==> src/rtl/seg7_pkg.sv <==
// rtl/seg7_pkg.sv - shared constants and hex segment table for the 7-segment scan controller
package seg7_pkg;

    // Register select values on segaddr
    localparam logic [1:0] SEG_ADDR_LO   = 2'b00;  // shadow data[15:0]  (digits 3..0)
    localparam logic [1:0] SEG_ADDR_HI   = 2'b01;  // shadow data[31:16] (digits 7..4)
    localparam logic [1:0] SEG_ADDR_CTRL = 2'b10;  // shadow {dp[7:0], en[7:0]}
    localparam logic [1:0] SEG_ADDR_MODE = 2'b11;  // bit0 = imm

    // All-off values for the active-low outputs
    localparam logic [7:0] DIG_OFF = 8'hFF;
    localparam logic [7:0] Y_OFF   = 8'hFF;

    // Active-high segment patterns, bit0 = a ... bit6 = g, indexed by hex value
    localparam logic [6:0] HEX_SEG [16] = '{
        7'h3F, 7'h06, 7'h5B, 7'h4F, 7'h66, 7'h6D, 7'h7D, 7'h07,
        7'h7F, 7'h6F, 7'h77, 7'h7C, 7'h39, 7'h5E, 7'h79, 7'h71
    };

endpackage

==> src/rtl/seg7_hex_decode.sv <==
// rtl/seg7_hex_decode.sv - combinational hex nibble to active-high 7-segment pattern
// Ports:
//   i_nibble  in  4  hex value 0..F
//   o_seg     out 7  segments g..a, active-high
module seg7_hex_decode
    import seg7_pkg::*;
(
    input  logic [3:0] i_nibble,
    output logic [6:0] o_seg
);

    assign o_seg = HEX_SEG[i_nibble];

endmodule

==> src/rtl/seg7_scan_ctrl.sv <==
// rtl/seg7_scan_ctrl.sv - memory-mapped 8-digit 7-segment scan controller with shadowed frame update
// Ports:
//   clk         in   1   CPU clock
//   rst         in   1   asynchronous active-high reset
//   segcs       in   1   chip select
//   segwrite    in   1   IO write strobe
//   segaddr     in   2   register select
//   segwdata    in  16   write data
//   DIG         out  8   digit enables, active-low
//   Y           out  8   segments, active-low, Y[7]=dp
//   frame_done  out  1   one-cycle pulse after each 7->0 digit wrap
module seg7_scan_ctrl
    import seg7_pkg::*;
#(
    parameter int SCAN_DIV  = 23000,
    parameter int BLANK_CYC = 64
) (
    input  logic        clk,
    input  logic        rst,
    input  logic        segcs,
    input  logic        segwrite,
    input  logic [1:0]  segaddr,
    input  logic [15:0] segwdata,
    output logic [7:0]  DIG,
    output logic [7:0]  Y,
    output logic        frame_done
);

    localparam int             CW        = (SCAN_DIV > 2) ? $clog2(SCAN_DIV) : 1;
    localparam logic [CW-1:0]  CNT_MAX   = CW'(SCAN_DIV - 1);
    localparam logic [CW-1:0]  BLANK_LIM = CW'(BLANK_CYC);

    logic [CW-1:0] r_count;
    logic [2:0]    r_digit;
    logic [31:0]   r_sh_data;
    logic [7:0]    r_sh_en;
    logic [7:0]    r_sh_dp;
    logic [31:0]   r_act_data;
    logic [7:0]    r_act_en;
    logic [7:0]    r_act_dp;
    logic          r_imm;

    logic          w_wr;
    logic          w_tick;
    logic          w_xfer;
    logic [31:0]   w_act_data_nxt;
    logic [7:0]    w_act_en_nxt;
    logic [7:0]    w_act_dp_nxt;
    logic [3:0]    w_nib;
    logic [6:0]    w_seg;

    assign w_wr   = segcs & segwrite;
    assign w_tick = (r_count == CNT_MAX);
    assign w_xfer = w_tick && (r_digit == 3'd7);

    // Next active frame: the wrap copies the pre-write shadow, then an
    // immediate-mode write overlays the written field so it is never lost
    // to a coincident transfer.
    always_comb begin
        w_act_data_nxt = w_xfer ? r_sh_data : r_act_data;
        w_act_en_nxt   = w_xfer ? r_sh_en   : r_act_en;
        w_act_dp_nxt   = w_xfer ? r_sh_dp   : r_act_dp;
        if (w_wr && r_imm) begin
            case (segaddr)
                SEG_ADDR_LO:   w_act_data_nxt[15:0]  = segwdata;
                SEG_ADDR_HI:   w_act_data_nxt[31:16] = segwdata;
                SEG_ADDR_CTRL: begin
                    w_act_en_nxt = segwdata[7:0];
                    w_act_dp_nxt = segwdata[15:8];
                end
                default: ;
            endcase
        end
    end

    assign w_nib = r_act_data[{r_digit, 2'b00} +: 4];

    seg7_hex_decode u_hex_decode (
        .i_nibble (w_nib),
        .o_seg    (w_seg)
    );

    // Register file
    always_ff @(posedge clk or posedge rst) begin
        if (rst) begin
            r_sh_data <= '0;
            r_sh_en   <= 8'hFF;
            r_sh_dp   <= '0;
            r_imm     <= 1'b0;
        end else if (w_wr) begin
            case (segaddr)
                SEG_ADDR_LO:   r_sh_data[15:0]  <= segwdata;
                SEG_ADDR_HI:   r_sh_data[31:16] <= segwdata;
                SEG_ADDR_CTRL: begin
                    r_sh_en <= segwdata[7:0];
                    r_sh_dp <= segwdata[15:8];
                end
                default:       r_imm <= segwdata[0];
            endcase
        end
    end

    // Active frame
    always_ff @(posedge clk or posedge rst) begin
        if (rst) begin
            r_act_data <= '0;
            r_act_en   <= 8'hFF;
            r_act_dp   <= '0;
        end else begin
            r_act_data <= w_act_data_nxt;
            r_act_en   <= w_act_en_nxt;
            r_act_dp   <= w_act_dp_nxt;
        end
    end

    // Prescaler and digit rotation; disabled digits still take a full slot
    always_ff @(posedge clk or posedge rst) begin
        if (rst) begin
            r_count    <= '0;
            r_digit    <= '0;
            frame_done <= 1'b0;
        end else begin
            r_count    <= w_tick ? '0 : r_count + 1'b1;
            if (w_tick) begin
                r_digit <= r_digit + 3'd1;
            end
            frame_done <= w_xfer;
        end
    end

    // Registered outputs, one cycle behind count/digit; blanking at the start
    // of every slot keeps the previous digit's segments from ghosting.
    always_ff @(posedge clk or posedge rst) begin
        if (rst) begin
            DIG <= DIG_OFF;
            Y   <= Y_OFF;
        end else if (r_count < BLANK_LIM || !r_act_en[r_digit]) begin
            DIG <= DIG_OFF;
            Y   <= Y_OFF;
        end else begin
            DIG <= ~(8'd1 << r_digit);
            Y   <= {~r_act_dp[r_digit], ~w_seg};
        end
    end

endmodule

==> config.mk <==
export PLATFORM = ihp-sg13g2
export DESIGN_NAME = seg7_scan_ctrl
export DESIGN_NICKNAME = d
export VERILOG_FILES = /design/src/rtl/seg7_pkg.sv /design/src/rtl/seg7_hex_decode.sv /design/src/rtl/seg7_scan_ctrl.sv
export SDC_FILE = /design/constraint.sdc
export NUM_CORES = 1
export LEC_CHECK = 0
export ABC_AREA = 1
export CORE_ASPECT_RATIO = 0.5
export CORE_UTILIZATION = 56
export DETAILED_ROUTE_END_ITERATION = 8
export DONT_BUFFER_PORTS = 1
export GPL_ROUTABILITY_DRIVEN = 0
export PLACE_DENSITY_LB_ADDON = 0.25
export SLEW_MARGIN = 40
export SYNTH_ARGS = -nofsm -noshare
export SYNTH_HDL_FRONTEND = slang
export SYNTH_HIERARCHICAL = 1
export SYNTH_SLANG_ARGS = --single-unit
==> constraint.sdc <==
create_clock -name clk -period 3 [get_ports clk]
set_input_delay 0.45 -clock clk [delete_from_list [all_inputs] [get_ports clk]]
set_output_delay 0.45 -clock clk [all_outputs]
set_load 0.005 [all_outputs]
Yosys cells after proc, flatten, opt, wreduce, memory -nomap -nowiden

Memories as Yosys holds them, arrays and structs flattened.
Cells that the tools add are included.
W data, S select, Z words.

Add/sub/neg operators: 2
Order comparisons: 3
Equal/unequal tests: 4
Shifts and indexed selects: 2
Muxes and demuxes: 19
Bitwise gates (word level): 6
Reductions and logical operators: 10

Operators with widths:

| cell                    | count |
|---|---|
| $mux W32                | 2 |
| $mux W8                 | 8 |
| $mux W16                | 2 |
| $shiftx A32 B6 Y4       | 1 |
| $add A15 B1 Y15 const B | 1 |
| $eq A15 B15 Y1 const B  | 1 |
| $lt A15 B7 Y1 const B   | 1 |
| $mux W15                | 1 |
| $mux W7                 | 2 |
| $not A8 Y8              | 1 |
| $reduce_and A2 Y1       | 4 |
| $shl A1 B3 Y8 const A   | 1 |
| $not A7 Y7              | 1 |
| $bmux W1 S3             | 2 |
| $ge A5 B5 Y1 const B    | 1 |
| $not A4 Y5              | 1 |
| $lt A3 B4 Y1 const B    | 1 |
| $add A3 B1 Y3 const B   | 1 |
| $eq A3 B3 Y1 const B    | 1 |
| $reduce_or A3 Y1        | 1 |
| $eq A2 B1 Y1 const B    | 1 |
| $eq A2 B2 Y1 const B    | 1 |
| $logic_and A1 B1 Y1     | 2 |
| $logic_not A2 Y1        | 1 |
| other kinds (5)         | 7 |

Flip-flop bits (word level): 132
Memory bits (read-only): 112
Input port bits: 22
Output and inout bits: 17
Logic and storage cells: 60
Memories: 1

Memory list:

| name            | words | width | rd ports | clocked after Yosys merged registers in | wr ports | line                  | text |
|---|---|---|---|---|---|---|---|
| (no name shown) | 16    | 7     | 1        | 0                                       | 0        | seg7_hex_decode.sv:12 | `assign o_seg = HEX_SEG[i_nibble];` |

Depth between registers and ports, before layout

Gate-level depths: netlist of run 1.

Depth after elaboration: 7
Mapped depth: 13

Hierarchy

Netlist of run 1, hierarchy kept.

Modules (own cells, without submodules):

| module          | times used | cells each | area each (um^2) | seq. area each (um^2) |
|---|---|---|---|---|
| seg7_scan_ctrl  | 1          | 656        | 10907.8          | 6466.5 |
| seg7_hex_decode | 1          | 38         | 321.1            | 0.0 |

Worst setup path before layout of run 1

Ideal clock, no wire load.

Path type: flip-flop to flip-flop
Start point: reg r_digit[0]
End point: reg Y[1]
Library setup time: 0.124 ns
Data arrival time: 1.367 ns
Setup slack: 1.509 ns
Stages on the path, launching flop included: 14
Buffers on the path: 1
Path through: dfrbpq_1 inv_1 nor2_1 buf_1 a21o_1 a221oi_1 a22oi_1 inv_8 nor2_2 nand2_2 nand2_2 nor2b_1 nor2_1 nor2b_1

Cells in the longest elaborated chain, start to end: 7
Elaborated cells between the ends (all ways): 11
Those cells by class: shift: 1; mux: 5; bitwise: 2; reduce/logical: 2; memory: 1

Ends and longest elaborated chain:

| element                                     | line                  | text |
|---|---|---|
| from (decl)                                 | seg7_scan_ctrl.sv:34  | `logic [2:0] r_digit;` |
| from (signal assigned)                      | seg7_scan_ctrl.sv:125 | `r_digit <= r_digit + 3'd1;` |
| $shiftx A32 B6 Y4                           | seg7_scan_ctrl.sv:76  | `assign w_nib = r_act_data[{r_digit, 2'b00} +: 4];` |
| named net w_nib[2]                          | seg7_scan_ctrl.sv:49  | `logic [3:0] w_nib;` |
| $not A4 Y5 (not written as such)            | seg7_hex_decode.sv:12 |  |
| $mem_v2 Z16 W7                              | n/a                   |  |
| $mux W7 (not written as such) (2 in series) | seg7_hex_decode.sv:12 |  |
| named net w_seg[1]                          | seg7_scan_ctrl.sv:50  | `logic [6:0] w_seg;` |
| $not A7 Y7                                  | seg7_scan_ctrl.sv:142 | `Y <= {~r_act_dp[r_digit], ~w_seg};` |
| $mux W8                                     | seg7_scan_ctrl.sv:137 | `end else if (r_count < BLANK_LIM \|\| !r_act_en[r_digit]) begin` |
| to (signal assigned)                        | seg7_scan_ctrl.sv:142 |  |
| to (decl)                                   | seg7_scan_ctrl.sv:25  | `output logic [7:0] Y,` |

The timed path passes the listed nets, and every way through them passes these cells. The select of a mux whose other input is x is not followed.
A chain may end at the register's enable or synchronous reset.

Worst setup path after layout of run 1

Same ends and word-level chain as after synthesis.

==> results of run 1 <==
==> worst max-delay path: stages, from the launching register on <==
cell and delay, ps:
dfrbpq_1 220, inv_1 70, nor2_1 180, buf_1 230
a21o_1 160, a221oi_1 50, a22oi_1 390, inv_8 80
nor2_2 100, nand2_2 70, nand2_2 50, nor2b_1 50
nor2_1 50, nor2b_1 90
==> worst min-delay path by stage <==
stage,startpoint,to,slack (ps),cells past startpoint
3_5_place_dp,r_count[0],r_count[0],280,1
3_3_place_gp,r_count[0],r_count[0],270,1
5_1_grt,segwdata[6],r_sh_en[6],150,1
4_1_cts,segwdata[0],r_sh_en[0],150,1
2_1_floorplan,r_count[1],r_count[1],260,1
6_report,segwdata[0],r_sh_en[0],170,1
==> power groups by stage <==
stage | Clock (mW) | Combinational, mW | Sequential, mW
floorplan | 0 | 0.310 | 2.90
global placement | 0 | 0.372 | 2.94
detailed placement | 0 | 0.386 | 2.94
CTS | 2.23 | 0.391 | 2.92
global route | 2.32 | 0.442 | 2.95
finish | 2.23 | 0.395 | 2.93
==> metal layers <==
| metal | track usage | share of wire | vias up |
|---|---|---|---|
| Metal4 | 0.000855 | 0.022 | 4 |
| Metal3 | 0.168 | 0.50 | 91 |
| Metal2 | 0.221 | 0.48 | 2385 |
| Metal1 | - | - | 2614 |
| Metal5 | 0 | 0.0010 | - |
==> state kept, by name, indices dropped and copies added, names as in the netlist <==
register / flops
r_count: 15
DIG: 8
r_sh_dp: 8
r_sh_data: 32
frame_done: 1
r_act_data: 32
r_sh_en: 8
r_imm: 1
Y: 8
r_digit: 3
r_act_en: 8
r_act_dp: 8
==> cell usage in the layout, fill, tap and decap left out, drive strengths merged <==
| master | count |
|---|---|
| a21o | 4 |
| a21oi | 10 |
| a221oi | 10 |
| a22oi | 10 |
| and2 | 2 |
| buf | 119 |
| dfrbpq | 132 |
| inv | 67 |
| mux2 | 3 |
| nand2 | 123 |
| nand2b | 4 |
| nand3 | 152 |
| nand4 | 5 |
| nor2 | 44 |
| nor2b | 15 |
| nor3 | 15 |
| nor4 | 5 |
| o21ai | 52 |
| xnor2 | 4 |
| xor2 | 3 |
==> cells by family after synthesis <==
family | synth area share
AOI/OAI and AO/OA | 0.0772
xor gates and xnor gates | 0.00905
buffers and inverters | 0.0587
DFF | 0.576
muxes | 0.00485
and+or+nand+nor | 0.274
==> cell type report <==
class                           instances  share of cell area
Clock buffer                           49               0.116
Inverter                               63              0.0274
Multi-Input combinational cell        461               0.317
Sequential cell                       132               0.499
Clock inverter                          4             0.00168
Timing Repair Buffer                   70              0.0393
==> flow_summary.json, run 1 <==
{
  "hpwlAfterDp_um": 16400,
  "violations": "max-fanout violations",
  "insertedDiodeCount": 0,
  "synthToLayoutAreaGrowth_pct": 15.4,
  "finClkSkew_ps": 5.52,
  "post-layout-total-power_mw": 5.55,
  "critical_path_required_ps": 3240,
  "synth.most_common_cell": "nand3_1",
  "wl_metal3_um": 10900,
  "initial_utilization": 0.572,
  "clock-sinks": 132,
  "run_status": "finished, violations left",
  "max_fanout_violation_count": 1,
  "ys_top_cells_by_area": "dfrbpq_1, nand3_1, nand2_1",
  "cts-root-to-sink-buffers": 3,
  "max-slew-margin-rel": 0.811,
  "synth_top_flop_cell": "dfrbpq_1",
  "rr_endpoint": "Y[1]",
  "pin_count": 39,
  "pre_antenna_drt_iters": 4,
  "antenna_left": 0,
  "final_min_period_over_clock_period": 0.636,
  "crit_path_max_fanout": 8,
  "non_filler_instances": 779,
  "vias": 5094,
  "leakagePower_nw": 508,
  "part_of_the_power_in_registers": 0.528,
  "part_of_the_power_in_combinational_logic": 0.071,
  "cts_setup_buffers": 0,
  "synth_warnings": 4,
  "net_sw_power_uw": 989,
  "finish.net_count": 799,
  "num-fill-cells": 931,
  "share_of_the_yosys_chip_area_belonging_to_registers": 0.576,
  "worst_hold_path_type": "input port to flop",
  "critical_path_origin": "r_digit[0]",
  "cell_area_power_density_nw_per_um2": 428,
  "layout.area.seq_sq_um": 6470,
  "timing.critical_path.arrival_ps": 2150,
  "synthesis.area_per_instance_sq_um": 16.2,
  "power_report.internal_total_mw": 4.56,
  "count_of_h_tree_levels_built_during_cts": 5,
  "end_kind": "flop",
  "ys_types": 27,
  "final_hold_viol_count": 0,
  "cts-resized-gates": 0,
  "postRouteWirelength_um": 22000,
  "worst_slew_pin_slew_ps": 473,
  "port_buffers": 0,
  "post-route-util": 0.661,
  "timing.reg2reg.setup_slack_ps": 1090,
  "detail_route.vias_per_cell": 6.54,
  "global_route_wire_length_before_repair_um": 35600,
  "irDropWorstVdd_v": 0.00459,
  "power_switching_share": 0.178,
  "n_tap_cell": 0,
  "final_layout_setup_total_negative_slack_ps": 0,
  "wirelength_metal2_um": 10600,
  "place.detailed.instances": 726,
  "numCtsBuffers": 49,
  "yosys-top-cells-count": "nand3_1, dfrbpq_1, nand2_1, inv_1, o21ai_1",
  "cts_hold_buffers": 0,
  "fp.dieH_um": 135,
  "kind_of_start_point_of_the_critical_path": "flop",
  "ys_ff_latch": 132,
  "die_x_extent_um": 235,
  "cts.reportedPaths.clkPinSlew_ps": 30,
  "global_route.overflow_total": 0,
  "path_class": "flop to flop",
  "synth.top_cell.area_share": 0.576,
  "tritoncts": "done",
  "largest_net_degree_at_the_start_of_global_routing": 17,
  "grt_setup_unrepaired": "no",
  "setup_violations": 0,
  "max_cap_violations": 0,
  "antenna_found_initial": 0,
  "post-route-cell-area_sq_um": 13000,
  "fraction_of_layout_instances_using_a_drive_strength_above_1": 0.0809,
  "post-synth-top-area-cell": "dfrbpq_1",
  "mappedNetlistNets": 716,
  "routed_wire_length_per_instance_um": 28.2,
  "clock_group_share_of_total_power": 0.401,
  "dp_worst_setup_slack_ps": 1120,
  "core-area_sq_um": 19600,
  "maxSlewViolCount": 0,
  "gr-usage-all-layers": 0.0962,
  "ff2ff_path_depth": 13,
  "worst_slack_ps": 1090,
  "ctsRootBufferMaster": "buf_8",
  "design.die.area_sq_um": 31800,
  "metal4RoutedLength_um": 487,
  "via_count_of_the_first_global_routing_pass": 5358,
  "multi_input_area_sq_um": 4100,
  "syn-instance-count": 694,
  "clock_latency_on_the_worst_skew_pair_ps": 360,
  "worst_hold_slack_ps": 167,
  "critPathCapture": "Y[1]",
  "clock.fmax_ghz": 0.524,
  "critical_path.reg2reg.startpoint": "r_digit[0]",
  "post_synth_design_cell_area_sq_um": 11200,
  "std_cell_rows": 26,
  "detail_route.drc_violations": 0,
  "placed_area_sq_um": 11400,
  "post-route-min-period_ps": 1910,
  "detail_route.iter0.violations": 337
}
Power figures use the tool's default switching activity.
==> run 2: changes to the inputs <==
--- a/config.mk
+++ b/config.mk
@@ -7,7 +7,7 @@
 export LEC_CHECK = 0
 export ABC_AREA = 1
 export CORE_ASPECT_RATIO = 0.5
-export CORE_UTILIZATION = 56
+export CORE_UTILIZATION = 60
 export DETAILED_ROUTE_END_ITERATION = 8
 export DONT_BUFFER_PORTS = 1
 export GPL_ROUTABILITY_DRIVEN = 0
==> constraint.sdc (replaced) <==
create_clock -name clk -period 1.85 [get_ports clk]
set_input_delay 0.2775 -clock clk [delete_from_list [all_inputs] [get_ports clk]]
set_output_delay 0.2775 -clock clk [all_outputs]
set_load 0.005 [all_outputs]
==> run 2 against run 1 <==
Against the previous run: the run still ends with max-fanout violations unresolved; sequential share of layout area shrank 1.3 points; combinational power up 77%; utilization up 6.9 points; hold slack got worse by 120 ps; sequential cell count stayed put; clock skew rose by 3.8 ps; largest cell class unchanged; highest routed layer unchanged.
==> flow_summary.json, run 2 (synthesis gave the netlist of run 1 again) <==
{
  "violations": "max-fanout violations",
  "postRouteWirelength_um": 23800,
  "metal4RoutedLength_um": 1180,
  "worst_slew_pin_slew_ps": 368,
  "ff2ff_path_depth": 10,
  "wl_metal3_um": 11500,
  "final_min_period_over_clock_period": 0.921,
  "antenna_left": 0,
  "route.top_layer_used": "Metal5",
  "reg_top3": "r_act_data: 32 flops, r_sh_data: 32 flops, r_count: 15 flops",
  "run_status": "finished, violations left",
  "global_route.overflow_total": 0,
  "min_delay_worst_endpoint": "r_act_data[7]",
  "end_kind": "flop",
  "design.die.area_sq_um": 30100,
  "port_buffers": 0,
  "fp.dieH_um": 132,
  "routed_wire_length_per_instance_um": 29.4,
  "cts-resized-gates": 0,
  "die_x_extent_um": 228,
  "place.detailed.instances": 742,
  "non_filler_instances": 812,
  "maxSlewViolCount": 0,
  "clock.fmax_ghz": 0.587,
  "ctsRootBufferMaster": "buf_8",
  "mostFrequentLayoutCell": "nand3_1",
  "timing.reg2reg.setup_slack_ps": 150,
  "vias": 5463,
  "final_layout_setup_total_negative_slack_ps": 0,
  "timing.critical_path.arrival_ps": 1940,
  "global_route_wire_length_before_repair_um": 37000,
  "max_cap_violations": 0,
  "critical_path.reg2reg.startpoint": "r_digit[0]",
  "n_tap_cell": 0,
  "wirelength_metal2_um": 11000,
  "hpwlAfterDp_um": 17100,
  "count_of_h_tree_levels_built_during_cts": 5,
  "cts-root-to-sink-buffers": 3,
  "hold_path_depth": 2,
  "fraction_of_layout_instances_using_a_drive_strength_above_1": 0.0911,
  "cell_area_power_density_nw_per_um2": 686,
  "antenna_found_initial": 0,
  "core-area_sq_um": 18200,
  "largest_net_degree_at_the_start_of_global_routing": 17,
  "crit_path_max_fanout": 8,
  "rr_endpoint": "Y[0]",
  "cts.reportedPaths.clkPinSlew_ps": 20,
  "max-slew-margin-rel": 0.853,
  "critical_path_required_ps": 2090,
  "kind_of_start_point_of_the_critical_path": "flop",
  "via_count_of_the_first_global_routing_pass": 5448,
  "final_hold_viol_count": 0,
  "numCtsBuffers": 49,
  "tritoncts": "done",
  "detail_route.drc_violations": 0,
  "min-delay-start": "segwdata[7]",
  "synthToLayoutAreaGrowth_pct": 18.4,
  "irDropWorstVdd_v": 0.0142,
  "clock_latency_on_the_worst_skew_pair_ps": 370,
  "initial_utilization": 0.616,
  "insertedDiodeCount": 0,
  "clock-sinks": 132,
  "finClkSkew_ps": 9.29,
  "setup_violations": 0,
  "pre_antenna_drt_iters": 4,
  "gr-usage-all-layers": 0.106,
  "path_class": "flop to flop",
  "detail_route.vias_per_cell": 6.73,
  "detail_route.iter0.violations": 434,
  "leakagePower_nw": 405,
  "pin_count": 39,
  "max_fanout_violation_count": 1,
  "most_frequent_cells_in_the_layout": "nand3_1, dfrbpq_1, nand2_1",
  "worst_hold_path_type": "input port to flop",
  "post-route-min-period_ps": 1700,
  "std_cell_rows": 25,
  "finish.net_count": 832
}
run 2: changes by cell type in the layout (fill, tap and decap cells not counted):
cell / delta
buf_1: +15
buf_2: +9
buf_4: +1
dlygate4sd3_1: +8
inv_1: -1
inv_2: +1
run 2: metal layers:
layer   track usage  vias to the layer above
Metal5            0                        -
Metal3        0.188                      224
Metal2        0.238                     2547
Metal4     0.000438                       15
Metal1            -                     2677
run 2: how the worst max path moves through the flow:
stage	slack, ps	from	to	cells after the start
after detailed placement	130	r_digit[0]	Y[0]	10
final	150	r_digit[0]	Y[0]	10
after CTS	120	r_digit[0]	Y[0]	10
after floorplan	210	rst	DIG[0]	1
after global routing	-10	r_digit[0]	Y[0]	13
after global placement	280	r_digit[1]	Y[0]	11
run 2: area by class of cell:
class                           instances  area (sq um)
Clock buffer                           49          1500
Clock inverter                          4          21.8
Fill cell                             817          4940
Inverter                               63           357
Multi-Input combinational cell        461          4100
Sequential cell                       132          6470
Timing Repair Buffer                  103           846
run 2: power breakdown:
part	switching (mW)	internal (mW)	total, mW
Clock	1.08	2.56	3.64
Sequential	0.245	4.53	4.78
Combinational	0.376	0.323	0.699
run 2: worst max-delay path, cell delays in order, from the launching register on:
cell	delay, ps
dfrbpq_1	210
nor2_1	290
buf_1	170
a221oi_1	90
a22oi_1	320
buf_1	170
nand2_1	60
nand2_1	50
nor2b_1	40
nor2_1	70
nor2b_1	100
run 2: stage by stage:
| stage | util | hold WS [ps] | power [mW] | cell area, sq um | setup slack, ps |
|---|---|---|---|---|---|
| final | 0.729 | 44.4 | 9.12 | 13300 | 145 |
| after global routing | 0.729 | 25.6 | 9.37 | 13300 | -14.5 |
| after CTS | 0.725 | 0.418 | 9.05 | 13200 | 124 |
| after detailed placement | 0.635 | 280 | 5.42 | 11600 | 132 |
| after global placement | 0.635 | 271 | 5.40 | 11600 | 283 |
| after floorplan | - | 260 | 5.18 | 11200 | 211 |
run 2: timing repair:
item | in CTS | in global routing
endpoints found under the hold margin | 7 | 1
setup endpoints to repair | 0 | 7
setup buffers | 0 | 9
hold buffers | 7 | 1
==> run 3: changes to the inputs <==
==> constraint.sdc (replaced) <==
create_clock -name clk -period 1.8 [get_ports clk]
set_input_delay 0.27 -clock clk [delete_from_list [all_inputs] [get_ports clk]]
set_output_delay 0.27 -clock clk [all_outputs]
set_load 0.005 [all_outputs]
==> run 3 against run 2 <==
Against the previous run: the run still ends with max-fanout violations unresolved; maximum frequency is 2.7% higher; cell count grew 0.12%; non-clock buffer count increased by 1; routed wire length shrank 2.4%; clock skew fell by 2.9 ps; sequential share of layout area shrank 0.053 points; critical path type unchanged; global-route usage barely moved.
==> flow_summary.json, run 3 (synthesis gave the netlist of run 1 again) <==
{
  "run_status": "finished, violations left",
  "violations": "max-fanout violations",
  "pin_count": 39,
  "wirelength_metal2_um": 10800,
  "max_cap_violations": 0,
  "metal4RoutedLength_um": 788,
  "reg_top3": "r_act_data: 32 flops, r_sh_data: 32 flops, r_count: 15 flops",
  "via_count_of_the_first_global_routing_pass": 5530,
  "timing.reg2reg.setup_slack_ps": 140,
  "worst_hold_slack_ps": 34.6,
  "global_route_wire_length_before_repair_um": 36900,
  "gr-usage-all-layers": 0.105,
  "maxSlewViolCount": 0,
  "port_buffers": 0,
  "synthToLayoutAreaGrowth_pct": 18.6,
  "ctsRootBufferMaster": "buf_8",
  "detail_route.drc_violations": 0,
  "max_fanout_violation_count": 1,
  "cts-root-to-sink-buffers": 3,
  "path_class": "flop to flop",
  "final_hold_viol_count": 0,
  "global_route.overflow_total": 0,
  "clock.fmax_ghz": 0.602,
  "pre_antenna_drt_iters": 5,
  "fraction_of_layout_instances_using_a_drive_strength_above_1": 0.0861,
  "crit_path_max_fanout": 7,
  "design.die.area_sq_um": 30100,
  "multi_input_area_sq_um": 4100,
  "max-slew-margin-rel": 0.855,
  "wl_metal3_um": 11700,
  "final_layout_setup_total_negative_slack_ps": 0,
  "worst_slew_pin_slew_ps": 363,
  "cell_area_power_density_nw_per_um2": 701,
  "clock_latency_on_the_worst_skew_pair_ps": 370,
  "fp.dieH_um": 132,
  "end_kind": "flop",
  "post-layout-total-power_mw": 9.33,
  "leakagePower_nw": 406,
  "finClkSkew_ps": 6.43,
  "post-route-cell-area_sq_um": 13300,
  "hpwlAfterDp_um": 16900,
  "std_cell_rows": 25,
  "final_min_period_over_clock_period": 0.922,
  "insertedDiodeCount": 0,
  "place.detailed.instances": 747,
  "post-route-min-period_ps": 1660,
  "antenna_found_initial": 0,
  "numCtsBuffers": 49,
  "grt_setup_unrepaired": "no",
  "critical_path_required_ps": 2040,
  "setup_violations": 0,
  "detail_route.vias_per_cell": 6.60,
  "postRouteWirelength_um": 23300,
  "placed_area_sq_um": 11600,
  "most_frequent_cells_in_the_layout": "nand3_1, dfrbpq_1, nand2_1",
  "kind_of_start_point_of_the_critical_path": "flop",
  "num-fill-cells": 795,
  "layout.area.seq_sq_um": 6470,
  "non_filler_instances": 813,
  "irDropWorstVdd_v": 0.0256,
  "vias": 5369,
  "finish.net_count": 833,
  "antenna_left": 0,
  "mostFrequentLayoutCell": "nand3_1",
  "initial_utilization": 0.616,
  "core-area_sq_um": 18200,
  "clock-sinks": 132,
  "die_x_extent_um": 228,
  "tritoncts": "done",
  "n_tap_cell": 0,
  "count_of_h_tree_levels_built_during_cts": 5,
  "timing.critical_path.arrival_ps": 1900,
  "cts.reportedPaths.clkPinSlew_ps": 30,
  "cts-resized-gates": 0,
  "worst_hold_path_type": "input port to flop",
  "largest_net_degree_at_the_start_of_global_routing": 17,
  "detail_route.iter0.violations": 379,
  "routed_wire_length_per_instance_um": 28.6
}
-- run 3: cell types whose count changed in the layout (fill, tap and decap cells not counted), sizes merged --
cell and change:
buf +1
-- run 3: path summary, 6_finish.rpt --
check | start | endpoint | cells past startpoint
setup / recovery | r_digit[1] | Y[3] | 10
hold / removal | segwdata[7] | r_act_data[7] | 2
setup reg to reg | r_digit[1] | Y[3] | 10
hold reg to reg | r_count[0] | r_count[0] | 1
max in group asynchronous | rst | r_act_en[0] | 3
min in group asynchronous | rst | Y[5] | 1
-- run 3: through the flow --
step / util / setup WS, ps
floorplan: - / 168
global placement: 0.637 / 255
detailed placement: 0.637 / 178
CTS: 0.728 / 157
global route: 0.730 / 5.57
finish: 0.730 / 140
-- run 3: critical path, cell delays in order, from the launching register on --
cell and delay (ps):
dfrbpq_1 200, inv_1 70, nor2_1 260, buf_1 190
a221oi_1 110, a22oi_1 300, inv_1 130, nand2_1 80
nor2_1 40, nor2_1 50, nor2b_1 90
-- run 3: cell type report --
class / instances / area share
inverters: 63 / 0.0268
flip-flops and latches: 132 / 0.486
clock inverters: 4 / 0.00164
multi-input cells: 461 / 0.308
clock buffers: 49 / 0.113
repair buffers: 104 / 0.0646
-- run 3: where the power goes --
group          switching [mW]  total [mW]  internal [mW]
logic                   0.371       0.697          0.325
clock network            1.10        3.73           2.64
registers               0.244        4.90           4.66
-- run 3: what timing repair did --
action                                  CTS  global route
setup buffers                             0             5
endpoints found under the setup margin    0             2
endpoints found under the hold margin     8             0
hold buffers                              8             0
-- run 3: per-layer routing --
layer / global-route usage / share of wire
Metal2: 0.233 / 0.46
Metal4: 0.00102 / 0.034
Metal5: 0 / 0
Metal3: 0.190 / 0.50
